File: config.mk
export PLATFORM = asap7
export DESIGN_NAME = spell_host_bridge
export DESIGN_NICKNAME = d
export VERILOG_FILES = /design/src/rtl/spell_bridge_pkg.sv /design/src/rtl/spell_sync_edge.sv /design/src/rtl/spell_host_bridge.sv
export SDC_FILE = /design/constraint.sdc
export NUM_CORES = 1
export LEC_CHECK = 0
export BUFFER_PORTS_ARGS = -buffer_cell BUFx2_ASAP7_75t_R
export CORE_ASPECT_RATIO = 0.8
export CORE_UTILIZATION = 50
export CORNER = TC
export CTS_CLUSTER_SIZE = 12
export DETAILED_ROUTE_END_ITERATION = 10
export GPL_ROUTABILITY_DRIVEN = 0
export PLACE_DENSITY = 0.78
export SLEW_MARGIN = 20
export SYNTH_ARGS = -nofsm -noshare
export SYNTH_HDL_FRONTEND = slang
export SYNTH_SLANG_ARGS = --single-unit
export TNS_END_PERCENT = 50
File: constraint.sdc
# times in ps, capacitances in fF
create_clock -name clock -period 1030 [get_ports clock]
set_clock_uncertainty 10 [all_clocks]
set_input_delay 206 -clock clock [delete_from_list [all_inputs] [get_ports clock]]
set_output_delay 206 -clock clock [all_outputs]
set_load 2 [all_outputs]
File: src/rtl/spell_bridge_pkg.sv
// Shared types and constants for the spell host bridge.
// Covers FSM states, access kinds, CSR offsets and the error read value.
package spell_bridge_pkg;

    typedef enum logic [1:0] {
        StIdle,
        StIssue,
        StResp
    } state_e;

    typedef enum logic [1:0] {
        KindWb,
        KindCsr,
        KindLaWr,
        KindLaRd
    } kind_e;

    localparam logic [1:0]  CsrStatus   = 2'd0;
    localparam logic [1:0]  CsrMask     = 2'd1;
    localparam logic [1:0]  CsrInfo     = 2'd2;
    localparam logic [7:0]  InfoVersion = 8'h01;
    localparam logic [31:0] ErrData     = 32'hFFFF_FFFF;

endpackage

File: src/rtl/spell_sync_edge.sv
// Two-flop synchroniser with a rising-edge pulse on the synchronised level.
module spell_sync_edge (
    input  logic clock,
    input  logic reset,
    input  logic d,
    output logic level,
    output logic rise
);

    logic [2:0] sync_q;

    always_ff @(posedge clock or posedge reset) begin
        if (reset) begin
            sync_q <= '0;
        end else begin
            sync_q <= {sync_q[1:0], d};
        end
    end

    assign level = sync_q[1];
    assign rise  = sync_q[1] & ~sync_q[2];

endmodule

File: src/rtl/spell_host_bridge.sv
// Arbitrates Wishbone and logic-analyzer access onto one core request/ready port,
// with a bus timeout, sticky interrupt status/mask CSRs and LA read-back.
module spell_host_bridge
    import spell_bridge_pkg::*;
#(
    parameter int unsigned ADDR_W  = 7,
    parameter int unsigned DATA_W  = 8,
    parameter int unsigned IRQ_SRC = 1,
    parameter int unsigned TIMEOUT = 15
) (
    input  logic               clock,
    input  logic               reset,
    input  logic               i_la_wb_disable,
    input  logic               i_la_write,
    input  logic [ADDR_W-1:0]  i_la_addr,
    input  logic [DATA_W-1:0]  i_la_data,
    output logic [DATA_W-1:0]  o_la_rdata,
    input  logic               i_wb_cyc,
    input  logic               i_wb_stb,
    input  logic               i_wb_we,
    input  logic [3:0]         i_wb_sel,
    input  logic [31:0]        i_wb_addr,
    input  logic [31:0]        i_wb_data,
    output logic               o_wb_ack,
    output logic [31:0]        o_wb_data,
    output logic               o_core_req,
    output logic               o_core_we,
    output logic [ADDR_W-1:0]  o_core_addr,
    output logic [DATA_W-1:0]  o_core_wdata,
    input  logic               i_core_ready,
    input  logic [DATA_W-1:0]  i_core_rdata,
    input  logic [IRQ_SRC-1:0] i_irq_src,
    output logic               o_interrupt
);

    localparam int unsigned SW   = IRQ_SRC + 1;
    localparam int unsigned CntW = $clog2(TIMEOUT + 2);

    state_e            state_q, state_d;
    kind_e             kind_q;
    logic              we_q, abort_q;
    logic [ADDR_W-1:0] addr_q;
    logic [DATA_W-1:0] core_wdata_q;
    logic [1:0]        csr_off_q;
    logic [SW-1:0]     csr_wdata_q;
    logic [31:0]       rdata_q;
    logic [CntW-1:0]   cnt_q;
    logic [SW-1:0]     status_q, status_d, mask_q;
    logic [IRQ_SRC-1:0] irq_prev_q, irq_rise;
    logic              int_q;

    logic [ADDR_W-1:0] la_addr_s1, la_addr_s2, la_wr_addr_q, last_rd_addr_q;
    logic [DATA_W-1:0] la_data_s1, la_data_s2, la_wr_data_q, la_rdata_q;
    logic              la_wr_pend_q, la_rd_pend_q;
    logic              la_own, la_wr_rise, unused_own_rise;

    logic        wb_req, wb_is_csr, wb_core_go;
    logic        take_la_wr, take_la_rd, take_wb, core_done, timeout_hit;
    logic [31:0] csr_rdata, info_word;
    logic        unused_wb_bits;

    spell_sync_edge u_sync_la_write (
        .clock (clock),
        .reset (reset),
        .d     (i_la_write),
        .level (),
        .rise  (la_wr_rise)
    );

    spell_sync_edge u_sync_la_own (
        .clock (clock),
        .reset (reset),
        .d     (i_la_wb_disable),
        .level (la_own),
        .rise  (unused_own_rise)
    );

    assign unused_wb_bits = ^{i_wb_addr, i_wb_data, i_wb_sel};

    assign wb_req     = i_wb_cyc & i_wb_stb;
    assign wb_is_csr  = i_wb_addr[ADDR_W+2];
    // Sub-byte writes and LA-owned core accesses complete without touching the core.
    assign wb_core_go = !wb_is_csr && !la_own && !(i_wb_we && !i_wb_sel[0]);
    assign irq_rise   = i_irq_src & ~irq_prev_q;
    assign info_word  = {8'(IRQ_SRC), 8'(DATA_W), 8'(ADDR_W), InfoVersion};

    always_comb begin
        csr_rdata = '0;
        case (i_wb_addr[3:2])
            CsrStatus: csr_rdata = 32'(status_q);
            CsrMask:   csr_rdata = 32'(mask_q);
            CsrInfo:   csr_rdata = info_word;
            default:   csr_rdata = '0;
        endcase
    end

    always_comb begin
        state_d     = state_q;
        take_la_wr  = 1'b0;
        take_la_rd  = 1'b0;
        take_wb     = 1'b0;
        core_done   = 1'b0;
        timeout_hit = 1'b0;
        unique case (state_q)
            StIdle: begin
                if (la_own && la_wr_pend_q) begin
                    take_la_wr = 1'b1;
                    state_d    = StIssue;
                end else if (la_own && (la_rd_pend_q || la_addr_s2 != last_rd_addr_q)) begin
                    take_la_rd = 1'b1;
                    state_d    = StIssue;
                end else if (wb_req) begin
                    take_wb = 1'b1;
                    state_d = wb_core_go ? StIssue : StResp;
                end
            end
            StIssue: begin
                if (i_core_ready) begin
                    core_done = 1'b1;
                    state_d   = StResp;
                end else if (cnt_q == CntW'(TIMEOUT)) begin
                    timeout_hit = 1'b1;
                    state_d     = StResp;
                end
            end
            StResp:  state_d = StIdle;
            default: state_d = StIdle;
        endcase
    end

    // A source edge wins over a same-cycle W1C of its status bit.
    always_comb begin
        status_d = status_q;
        if (state_q == StResp && kind_q == KindCsr && we_q && csr_off_q == CsrStatus) begin
            status_d = status_d & ~csr_wdata_q;
        end
        status_d[IRQ_SRC-1:0] = status_d[IRQ_SRC-1:0] | irq_rise;
        if (timeout_hit) begin
            status_d[IRQ_SRC] = 1'b1;
        end
    end

    always_ff @(posedge clock or posedge reset) begin
        if (reset) begin
            state_q        <= StIdle;
            kind_q         <= KindWb;
            we_q           <= 1'b0;
            abort_q        <= 1'b0;
            addr_q         <= '0;
            core_wdata_q   <= '0;
            csr_off_q      <= '0;
            csr_wdata_q    <= '0;
            rdata_q        <= '0;
            cnt_q          <= '0;
            status_q       <= '0;
            mask_q         <= '0;
            irq_prev_q     <= '0;
            int_q          <= 1'b0;
            la_addr_s1     <= '0;
            la_addr_s2     <= '0;
            la_data_s1     <= '0;
            la_data_s2     <= '0;
            la_wr_addr_q   <= '0;
            la_wr_data_q   <= '0;
            la_wr_pend_q   <= 1'b0;
            la_rd_pend_q   <= 1'b0;
            last_rd_addr_q <= '0;
            la_rdata_q     <= '0;
        end else begin
            state_q    <= state_d;
            status_q   <= status_d;
            irq_prev_q <= i_irq_src;
            int_q      <= |(status_q & mask_q);
            la_addr_s1 <= i_la_addr;
            la_addr_s2 <= la_addr_s1;
            la_data_s1 <= i_la_data;
            la_data_s2 <= la_data_s1;
            cnt_q      <= (state_q == StIssue) ? cnt_q + CntW'(1) : CntW'(1);

            if (state_q == StResp && kind_q == KindCsr && we_q && csr_off_q == CsrMask) begin
                mask_q <= csr_wdata_q;
            end

            if (take_la_wr) begin
                la_wr_pend_q <= 1'b0;
            end else if (la_wr_rise && !la_wr_pend_q) begin
                la_wr_pend_q <= 1'b1;
                la_wr_addr_q <= la_addr_s2;
                la_wr_data_q <= la_data_s2;
            end

            if (take_la_rd) begin
                la_rd_pend_q <= 1'b0;
            end else if (state_q == StResp && kind_q == KindLaWr) begin
                la_rd_pend_q <= 1'b1;
            end

            if (take_la_wr) begin
                kind_q       <= KindLaWr;
                we_q         <= 1'b1;
                addr_q       <= la_wr_addr_q;
                core_wdata_q <= la_wr_data_q;
                abort_q      <= 1'b0;
                rdata_q      <= '0;
            end else if (take_la_rd) begin
                kind_q  <= KindLaRd;
                we_q    <= 1'b0;
                addr_q  <= la_addr_s2;
                abort_q <= 1'b0;
                rdata_q <= '0;
            end else if (take_wb) begin
                kind_q       <= wb_is_csr ? KindCsr : KindWb;
                we_q         <= i_wb_we;
                addr_q       <= i_wb_addr[ADDR_W+1:2];
                core_wdata_q <= i_wb_data[DATA_W-1:0];
                csr_off_q    <= i_wb_addr[3:2];
                csr_wdata_q  <= i_wb_data[SW-1:0];
                abort_q      <= 1'b0;
                rdata_q      <= (wb_is_csr && !i_wb_we) ? csr_rdata : '0;
            end

            if (core_done) begin
                rdata_q <= we_q ? '0 : 32'(i_core_rdata);
            end else if (timeout_hit) begin
                rdata_q <= ErrData;
            end

            // Master gave up the cycle: let the core access finish but suppress the ack.
            if (state_q == StIssue && kind_q == KindWb && !i_wb_cyc) begin
                abort_q <= 1'b1;
            end

            if (state_q == StResp && kind_q == KindLaRd) begin
                la_rdata_q     <= rdata_q[DATA_W-1:0];
                last_rd_addr_q <= addr_q;
            end
        end
    end

    assign o_core_req   = (state_q == StIssue);
    assign o_core_we    = o_core_req & we_q;
    assign o_core_addr  = o_core_req ? addr_q : '0;
    assign o_core_wdata = o_core_req ? core_wdata_q : '0;
    assign o_wb_ack     = (state_q == StResp) && (kind_q == KindWb || kind_q == KindCsr)
                          && !abort_q;
    assign o_wb_data    = o_wb_ack ? rdata_q : '0;
    assign o_la_rdata   = la_rdata_q;
    assign o_interrupt  = int_q;

endmodule

==> key figures, run 1 <==
STA
  – Final period util: 0.6629
  – Fmax: around 1500 MHz
  – Slew headroom: 0.3766
  – Period minus WS final: a little under 700 ps
  – Final hold viol count: 0
  – Setup_tns: 0 ps
  – Slew @ Worst Pin: about 200 ps
  – RSZ-0062 raised after global routing: false
  – Final Setup Violations: 0
  – Worst setup margin: 347.2 ps
  – Slew Limit Fails: 0

Placed design
  – Final HPWL from detailed placement: slightly above 1000 µm
  – Number of port buffers: ~110
  – Pre-CTS setup slack: roughly 440 ps

Floorplanning
  – Chip width: around 16 µm
  – CORE AREA: 147.6 µm²
  – Starting Density: 0.5106
  – Die Area: about 200 µm²
  – Row count: 40
  – # IOs: around 160
  – Die H: 12.98 µm

Power and ir drop
  – Final Power: 553.4 µW
  – Leak pwr: 0.06228 µW
  – Peak supply drop: approximately 1.7 mV
  – Pwr/cell area: 5970 nW/µm²

Synth
  – Seq/Total Area, Yosys: 0.5686
  – Avg Inst Size Synth: about 0.16 µm²
  – Synth area leaders: DFFASRHQNx1, OA21x2, INVx1
  – Synthesized area: 75.34 µm²
  – Post-Syn Instances: between 400 and 500
  – Distinct cells, synth: 34
  – Combinational family with the most area after synthesis: simple AND/OR/NAND/NOR gates
  – Share of the synthesized area in the top cell type: 0.5686
  – Area leader, netlist: DFFASRHQNx1
  – Compound-gate portion of the synthesized area: 0.1630
  – XOR/XNOR Fraction of Synth Area: 0.01568
  – Simple-gate share of the synthesized area: 0.1662
  – Yosys warns: 1
  – Synthesized-area fraction occupied by adder cells: 0
  – #FFs+latches synth: around 110

Drt
  – 1st-iter DRT viols: 140
  – Final wirelength: 1413 µm
  – Drt first pass iters: 4
  – WL per Instance: 1.859 µm
  – Vias per Instance: approximately 6.5
  – Routed Antenna Nets: 0
  – # DRC: 0
  – Routed via count: between 4000 and 5000

GRT
  – Global route hottest layer: M2
  – Vias in the first global route: about 4700
  – Largest net degree at the start of global routing: 65
  – GR Util M4: 0.03892
  – Total GRT Usage: 0.08791
  – First-pass GRT wire length: 2248 µm
  – M3 global-route usage: 0.1711
  – M2 usage: 0.1895
  – GR Overflow Total: 0

Clock tree
  – Hold_buf cts: 0
  – Max clock buf depth: 2
  – Clock sinks: approximately 110
  – Clock slew at reported path FFs: 14 ps
  – CTS tree: done
  – CTS H-tree lvls: 4
  – Post-cts repair resize count: 0
  – CTS root buffer: BUFx4
  – Number of CTS-inserted buffers: 17
  – Setup Buffers After CTS: 0
  – Worst-Skew Late Latency: around 84 ps

Worst setup path
  – Critical path's top delay family: simple AND/OR/NAND/NOR gates
  – CP Capture Type: output port
  – Crit path cell chain: INVx1 -> AND3x1 -> NAND2x1 -> NOR2x1 -> BUFx2
  – Critical-path top delay cell: DFFASRHQNx1
  – Worst path bufs/invs: 2
  – FF-to-FF Start: state_q[1]
  – R2R Setup Slk: about 620 ps
  – Critical Path RT: ~800 ps
  – Crit path DAT: 467 ps
  – R2r endpoint: rdata_q[5]
  – R2R depth: 4
  – Worst Setup Path Type: flip-flop to output port
  – Critical Path Max Stage Delay: 129 ps
  – Max FO, Critical Path: 20
  – Startpoint Class: flip-flop

Min path
  – Worst Hold Path EP: la_addr_s2[0]
  – Worst hold path type: flip-flop to flip-flop
  – Hold wc startpoint: la_addr_s1[0]
  – Worst Hold Depth: 1

Layout
  – ANT cells: 0
  – Commonest cells after routing, fill and taps aside: DFFASRHQNx1, TIEHIx1, BUFx2
  – Fraction of layout cells with a size suffix above 1: 0.3147
  – Nets: about 770
  – Syn-to-layout area delta: 23.05%
  – Fill cells: 730

Run status
  – Status: completed

Run
  – Max Cap Viol: 0
[layout make-up]
class / count / area, µm² / share of cell area
clock buffers: 26 / 5.030 / 0.05426
clock inverters: 5 / 0.4520 / 0.004876
inverters: 72 / 3.237 / 0.03492
multi-input cells: 243 / 25.98 / 0.2803
flip-flops and latches: 113 / 42.84 / 0.4621
well taps: 80 / 2.333 / 0.02517
tie cells: 113 / 4.943 / 0.05332
repair buffers: 108 / 7.888 / 0.08509
[stage by stage]
step	cell area, µm²	hold WS, ps	utilization	cells
after floorplan	80.23	36.63	-	584
after global placement	87.22	36.71	0.5911	729
after detailed placement	87.22	37.09	0.5911	729
after CTS	92.70	35.36	0.6283	760
after global routing	92.70	36.33	0.6283	760
final	92.70	34.47	0.6283	760
[cells in the mapped netlist]
cell type	n
AND2x2	22
AND3x1	33
AND3x4	1
AND4x1	6
AND5x1	1
AND5x2	1
AO21x1	10
AO221x1	15
AO33x2	2
AOI21x1	16
AOI221x1	6
BUFx2	40
BUFx3	1
BUFx4f	1
BUFx6f	1
DFFASRHQNx1	113
INVx1	70
INVx3	2
NAND2x1	25
NAND2x2	1
NOR2x1	25
OA211x2	4
OA21x2	32
OA31x2	2
OA33x2	1
OAI21x1	3
OAI22x1	8
OR2x2	3
OR3x1	16
OR4x1	3
TIEHIx1	1
XNOR2x1	4
XNOR2x2	1
XOR2x2	2
[registers in the layout (all words and copies together) (netlist names), 2 cells and up]
register,count
o_la_rdata,8
la_wr_data_q,8
la_addr_s2,7
mask_q,2
csr_wdata_q,2
rdata_q,10
csr_off_q,2
la_wr_addr_q,7
core_wdata_q,8
status_q,2
u_sync_la_write.sync_q,3
kind_q,2
la_addr_s1,7
last_rd_addr_q,7
la_data_s2,8
cnt_q,5
state_q,2
u_sync_la_own.sync_q,2
addr_q,7
la_data_s1,8
[power breakdown]
group / leakage (µW) / internal, µW / switching [µW]
Sequential: 0.0200 / 180 / 37.7
Combinational: 0.0344 / 88.7 / 92.1
Clock: 0.00792 / 101 / 53.8
Total: 0.0623 / 370 / 184
[cell families after synthesis]
logic type,count (synthesis)
and+or+nand+nor,137
buffers and inverters,115
DFF,113
AOI/OAI and AO/OA,99
xor gates and xnor gates,7
other,1
[per-layer routing]
metal | vias to the layer above | wire [µm]
M1 | 1822 | -
M2 | 2640 | 475
M3 | 364 | 675
M4 | 83 | 189
M5 | 0 | 72
M6 | 0 | 0
M7 | - | 0
[worst max path at each step]
stage	end	startpoint	depth (start not counted)
2_1_floorplan	abort_q	reset	1
3_5_place_dp	o_wb_data[18]	state_q[1]	5
3_3_place_gp	o_wb_data[20]	state_q[1]	5
4_1_cts	o_wb_data[18]	state_q[1]	5
5_1_grt	o_wb_data[30]	state_q[1]	5
6_report	o_wb_data[31]	state_q[1]	5
No activity file was read; power rests on OpenSTA's default activity.
==> inputs of run 2 (changes only) <==
- CORE_UTILIZATION: 50 -> 49
- PLACE_DENSITY: 0.78 -> 0.8
- clock period: 1030 -> 570 ps (I/O delays scaled with it)
==> run 2 against run 1 <==
Net effect:
- sequential cell count stayed put
- wire length is 0.35% higher
- setup slack lost 300 ps
- count of clock-buffer cells in the layout rose by 1
- highest routed layer unchanged
- core utilization shrank 0.27 points
- largest power group unchanged
- via count increased by 1.6%
==> key figures, run 2 (same netlist as run 1, synthesis figures left out) <==
Clock tree
  – Setup Buffers After CTS: 0 (unchanged)
  – Worst-Skew Late Latency: 83 ps (was 84 ps)
  – Hold_buf cts: 0 (unchanged)
  – Max clock buf depth: 2 (unchanged)
  – Number of CTS-inserted buffers: 17 (unchanged)
  – CTS H-tree lvls: 4 (unchanged)
  – CTS root buffer: BUFx4 (unchanged)
  – Clock slew at reported path FFs: 14 ps (about the same)
  – Clock sinks: 113 (unchanged)
  – CTS tree: done (unchanged)
  – Post-cts repair resize count: 0 (unchanged)

Floorplanning
  – # IOs: 159 (unchanged)
  – Starting Density: 0.5046 (was 0.5106)
  – Row count: 40 (unchanged)
  – CORE AREA: 149.3 µm² (was 147.6 µm²)
  – Die H: 13.09 µm (was 12.98 µm)
  – Die Area: 207.6 µm² (was 204.1 µm²)
  – Chip width: 15.86 µm (was 15.72 µm)

Power and ir drop
  – Pwr/cell area: 10680 nW/µm² (was 5970 nW/µm²)
  – Leak pwr: 0.06337 µW (was 0.06228 µW)
  – Peak supply drop: 3.565 mV (was 1.699 mV)

Drt
  – Final wirelength: 1418 µm (was 1413 µm)
  – M4 wire length: 168 µm (was 189 µm)
  – Routed via count: 4989 (was 4909)
  – WL per Instance: 1.856 µm (was 1.859 µm)
  – M2 wire length: 482 µm (was 475 µm)
  – M3 WL: 683 µm (was 675 µm)
  – Drt first pass iters: 4 (unchanged)
  – Routed Antenna Nets: 0 (unchanged)
  – Highest metal used: M5 (unchanged)
  – Vias per Instance: 6.530 (was 6.459)
  – 1st-iter DRT viols: 177 (was 140)
  – # DRC: 0 (unchanged)

Run
  – Max Cap Viol: 0 (unchanged)

Worst setup path
  – Worst Setup Path Type: flip-flop to output port (unchanged)
  – Max FO, Critical Path: 19 (was 20)
  – Critical path depth: 4 (was 5)
  – Startpoint Class: flip-flop (unchanged)
  – Critical Path RT: 446 ps (was 814 ps)
  – Critical path's top delay family: simple AND/OR/NAND/NOR gates (unchanged)
  – Worst path bufs/invs: 1 (was 2)
  – Critical Path Max Stage Delay: 98 ps (was 129 ps)
  – R2R depth: 4 (unchanged)
  – Crit path DAT: 394 ps (was 467 ps)
  – Crit path cell chain: AND3x1 -> NAND2x1 -> NOR2x1 -> BUFx2 (was INVx1 -> AND3x1 -> NAND2x1 -> NOR2x1 -> BUFx2)
  – CP Capture Type: output port (unchanged)
  – Critical-path top delay cell: DFFASRHQNx1 (unchanged)

STA
  – Slew @ Worst Pin: 195.0 ps (was 199.5 ps)
  – Slew headroom: 0.3906 (was 0.3766)
  – Slew Limit Fails: 0 (unchanged)
  – Final Setup Violations: 0 (unchanged)
  – Hold WS: 20.88 ps (was 34.47 ps)
  – Setup_tns: 0 ps (unchanged)
  – Period minus WS final: 518.5 ps
  – Final hold viol count: 0 (unchanged)
  – RSZ-0062 raised after global routing: false (unchanged)
  – Fmax: about 1900 MHz
  – Final period util: 0.9096

Layout
  – Largest register FFs: 10 (unchanged)
  – Commonest cells after routing, fill and taps aside: DFFASRHQNx1, TIEHIx1, BUFx2 (unchanged)
  – Nets: 771 (was 768)
  – Biggest register: rdata_q (unchanged)
  – Fraction of layout cells with a size suffix above 1: 0.3187 (was 0.3147)
  – ANT cells: 0 (unchanged)
  – Fill cells: 744 (was 730)
  – Syn-to-layout area delta: 23.98% (was 23.05%)

Placed design
  – Final HPWL from detailed placement: 1029 µm (was 1022 µm)
  – Number of port buffers: 107 (unchanged)

GRT
  – Largest net degree at the start of global routing: 79 (was 65)
  – Vias in the first global route: 4737 (was 4707)
  – Total GRT Usage: 0.08744 (was 0.08791)
  – GR Overflow Total: 0 (unchanged)
  – First-pass GRT wire length: 2254 µm (was 2248 µm)

Run status
  – Status: completed (unchanged)

Min path
  – Worst Hold Depth: 1 (unchanged)
  – Worst hold path type: primary input to flip-flop (was flip-flop to flip-flop)
run 2: cell types whose count changed in the layout (fill, tap and decap cells not counted), sizes merged:
cell,previous run,this run
BUF,134,138
run 2: final cells by class:
class	count	area, µm²	share of cell area
timing repair buffer	111	8.675	0.09288
sequential	113	42.84	0.4586
multi-input combinational	243	25.98	0.2782
clock buffer	27	4.957	0.05308
tap	80	2.333	0.02498
inverter	72	3.237	0.03466
clock inverter	5	0.4374	0.004683
tie	113	4.943	0.05292
run 2: metal layers:
| layer | global-route usage | up-vias |
|---|---|---|
| M1 | - | 1828 |
| M2 | 0.1857 | 2745 |
| M3 | 0.1700 | 332 |
| M4 | 0.03891 | 84 |
| M5 | 0.04027 | 0 |
| M6 | 0 | 0 |
| M7 | 0 | - |
run 2: report_power, final:
group	leakage (µW)	internal [µW]	switching, µW
combinational	0.0356	163	172
sequential	0.0200	324	62.1
clock	0.00776	179	97.8
total	0.0634	666	331
run 2: final timing paths:
check	start	slack, ps	to
worst max-delay path	state_q[0]	52	o_wb_data[22]
worst max register to register	state_q[0]	190	rdata_q[3]
max in group asynchronous	reset	378	cnt_q[3]
min in group asynchronous	reset	22	la_data_s1[3]
worst min-delay path	i_la_data[3]	21	la_data_s1[3]
worst min register to register	la_addr_s1[1]	34	la_addr_s2[1]
run 2: worst register-to-register path: stages, from the launching register on:
cell	delay (ps)
DFFASRHQNx1	98
NAND2x1	42
OR3x1	103
AND3x4	67
AO221x1	41
run 2: metrics by stage:
stage,util,std cells,total power (µW),setup slack (ps),instance area [µm²]
floorplan,-,584,666.3,143.9,80.23
global placement,0.5852,730,714.7,148.5,87.36
detailed placement,0.5852,730,722.4,142.2,87.36
CTS,0.6213,762,999.1,53.86,92.76
global route,0.6256,764,1031,36.18,93.40
finish,0.6256,764,997.7,51.51,93.40
==> inputs of run 3 (changes only) <==
- CORE_ASPECT_RATIO: 0.8 -> 1.1
==> run 3 against run 2 <==
Net effect:
- clock power fell by 3%
- register-to-register slack improved by 4 ps
- via count fell by 2.0%
- critical endpoint is now o_wb_data[15]
- count of clock-buffer cells in the layout rose by 1
- combinational power barely moved
- core utilization fell by 0.34 points
- critical path depth did not move
- non-clock buffer count fell by 2
- sequential share of layout area rose by 0.22 points
- fmax rose by 1.1%
==> key figures, run 3 (same netlist as run 1, synthesis figures left out) <==
Run status
  – Status: completed (unchanged)

Layout
  – Commonest cells after routing, fill and taps aside: DFFASRHQNx1, TIEHIx1, BUFx2 (unchanged)
  – Post-route cell area: 92.95 µm² (was 93.40 µm²)
  – ANT cells: 0 (unchanged)
  – Register area: 42.84 µm² (unchanged)
  – Syn-to-layout area delta: 23.38% (was 23.98%)
  – Nets: 769 (was 771)
  – Biggest register: rdata_q (unchanged)
  – Fraction of layout cells with a size suffix above 1: 0.3147 (was 0.3187)
  – Largest register FFs: 10 (unchanged)
  – Fill cells: 763 (was 744)
  – Area of the multi-input gates: 25.98 µm² (unchanged)

Placed design
  – Placed inst area: 87.77 µm² (was 87.36 µm²)
  – Number of port buffers: 107 (unchanged)
  – Pre-CTS setup slack: 145.8 ps (was 142.2 ps)
  – Final HPWL from detailed placement: 1043 µm (was 1029 µm)

STA
  – Fmax: 1951 MHz (was 1929 MHz)
  – Slew headroom: 0.2740 (was 0.3906)
  – Hold WS: 23.53 ps (was 20.88 ps)
  – Slew @ Worst Pin: 232.3 ps (was 195.0 ps)
  – Worst setup margin: 57.35 ps (was 51.51 ps)
  – Slew Limit Fails: 0 (unchanged)
  – Setup_tns: 0 ps (unchanged)
  – Final Setup Violations: 0 (unchanged)
  – Final hold viol count: 0 (unchanged)
  – Period minus WS final: 512.6 ps (was 518.5 ps)
  – Final period util: 0.8994 (was 0.9096)
  – RSZ-0062 raised after global routing: false (unchanged)

Clock tree
  – Worst-Skew Late Latency: 83 ps (about the same)
  – Clock sinks: 113 (unchanged)
  – CTS root buffer: BUFx4 (unchanged)
  – Number of CTS-inserted buffers: 17 (unchanged)
  – Max clock buf depth: 2 (unchanged)
  – Post-cts repair resize count: 0 (unchanged)
  – CTS H-tree lvls: 4 (unchanged)
  – Setup Buffers After CTS: 0 (unchanged)
  – CTS tree: done (unchanged)
  – Clock slew at reported path FFs: 13 ps (was 14 ps)
  – Hold_buf cts: 0 (unchanged)

Floorplanning
  – CORE AREA: 149.4 µm² (was 149.3 µm²)
  – Die Area: 207.4 µm² (was 207.6 µm²)
  – Row count: 47 (was 40)
  – # IOs: 159 (unchanged)
  – Starting Density: 0.5043 (was 0.5046)
  – Chip width: 13.82 µm (was 15.86 µm)
  – Die H: 15.00 µm (was 13.09 µm)

Worst setup path
  – Worst Setup Path Type: flip-flop to output port (unchanged)
  – Max FO, Critical Path: 19 (unchanged)
  – FF-to-FF Start: state_q[0] (unchanged)
  – Startpoint Class: flip-flop (unchanged)
  – CP Capture Type: output port (unchanged)
  – CP startpoint: state_q[0] (unchanged)
  – Crit path DAT: 389 ps (was 394 ps)
  – Critical Path RT: 446 ps (about the same)

GRT
  – GR Overflow Total: 0 (unchanged)
  – M3 global-route usage: 0.1730 (was 0.1700)
  – Largest net degree at the start of global routing: 76 (was 79)
  – Global route hottest layer: M3 (was M2)
  – Total GRT Usage: 0.08469 (was 0.08744)
  – Vias in the first global route: 4752 (was 4737)
  – M2 usage: 0.1660 (was 0.1857)
  – GR Util M4: 0.03712 (was 0.03891)
  – First-pass GRT wire length: 2252 µm (was 2254 µm)

Drt
  – # DRC: 0 (unchanged)
  – WL per Instance: 1.804 µm (was 1.856 µm)
  – Routed via count: 4891 (was 4989)
  – Final wirelength: 1396 µm (was 1418 µm)
  – Routed Antenna Nets: 0 (unchanged)
  – Drt first pass iters: 4 (unchanged)
  – 1st-iter DRT viols: 146 (was 177)
  – Vias per Instance: 6.319 (was 6.530)

Power and ir drop
  – Final Power: 989.7 µW (was 997.7 µW)
  – Pwr/cell area: 10650 nW/µm² (was 10680 nW/µm²)
  – Peak supply drop: 2.747 mV (was 3.565 mV)
  – Leak pwr: 0.06206 µW (was 0.06337 µW)

Run
  – Max Cap Viol: 0 (unchanged)

Min path
  – Worst hold path type: primary input to flip-flop (unchanged)
  – Hold wc startpoint: i_la_data[1] (was i_la_data[3])
[run 3: cell count changes in the layout (fill, tap and decap cells not counted), sizes merged]
cell | previous run | this run
INV | 77 | 74
BUF | 138 | 137
[run 3: stage by stage]
stage	cells	util
finish	774	0.6222
global route	774	0.6222
CTS	774	0.6222
detailed placement	744	0.5875
global placement	744	0.5875
floorplan	584	-
[run 3: cell type report]
cell class	instances	share of cell area
clock buffer	28	0.05412
clock inverter	2	0.001569
inverter	72	0.03482
multi-input combinational	243	0.2795
sequential	113	0.4609
tap	94	0.02949
tie	113	0.05318
timing repair buffer	109	0.08643
[run 3: worst max-delay path, cell delays in order (launching register included)]
cell         delay [ps]
DFFASRHQNx1          98
AND3x1               55
NAND2x1              42
NOR2x1               67
BUFx2                40
[run 3: path summary, 6_finish.rpt]
path                                  to  slack (ps)  depth (start not counted)
setup / recovery           o_wb_data[15]          57                          4
hold / removal             la_data_s1[1]          24                          1
setup reg to reg              rdata_q[7]         194                          4
hold reg to reg            la_addr_s2[6]          32                          1
max in group asynchronous  o_la_rdata[6]         346                          3
min in group asynchronous  la_data_s1[2]          69                          2
[run 3: layer usage]
metal	share of wire	wire length (µm)
M5	0.057	79
M2	0.32	442
M7	0	0
M3	0.51	715
M4	0.11	158
M6	0	0
[run 3: power breakdown]
part	total [µW]	switching (µW)	internal, µW	leakage, µW
clock network	269	90.8	178	0.00747
registers	387	62.1	324	0.0200
logic	334	173	161	0.0346
total	990	326	664	0.0621
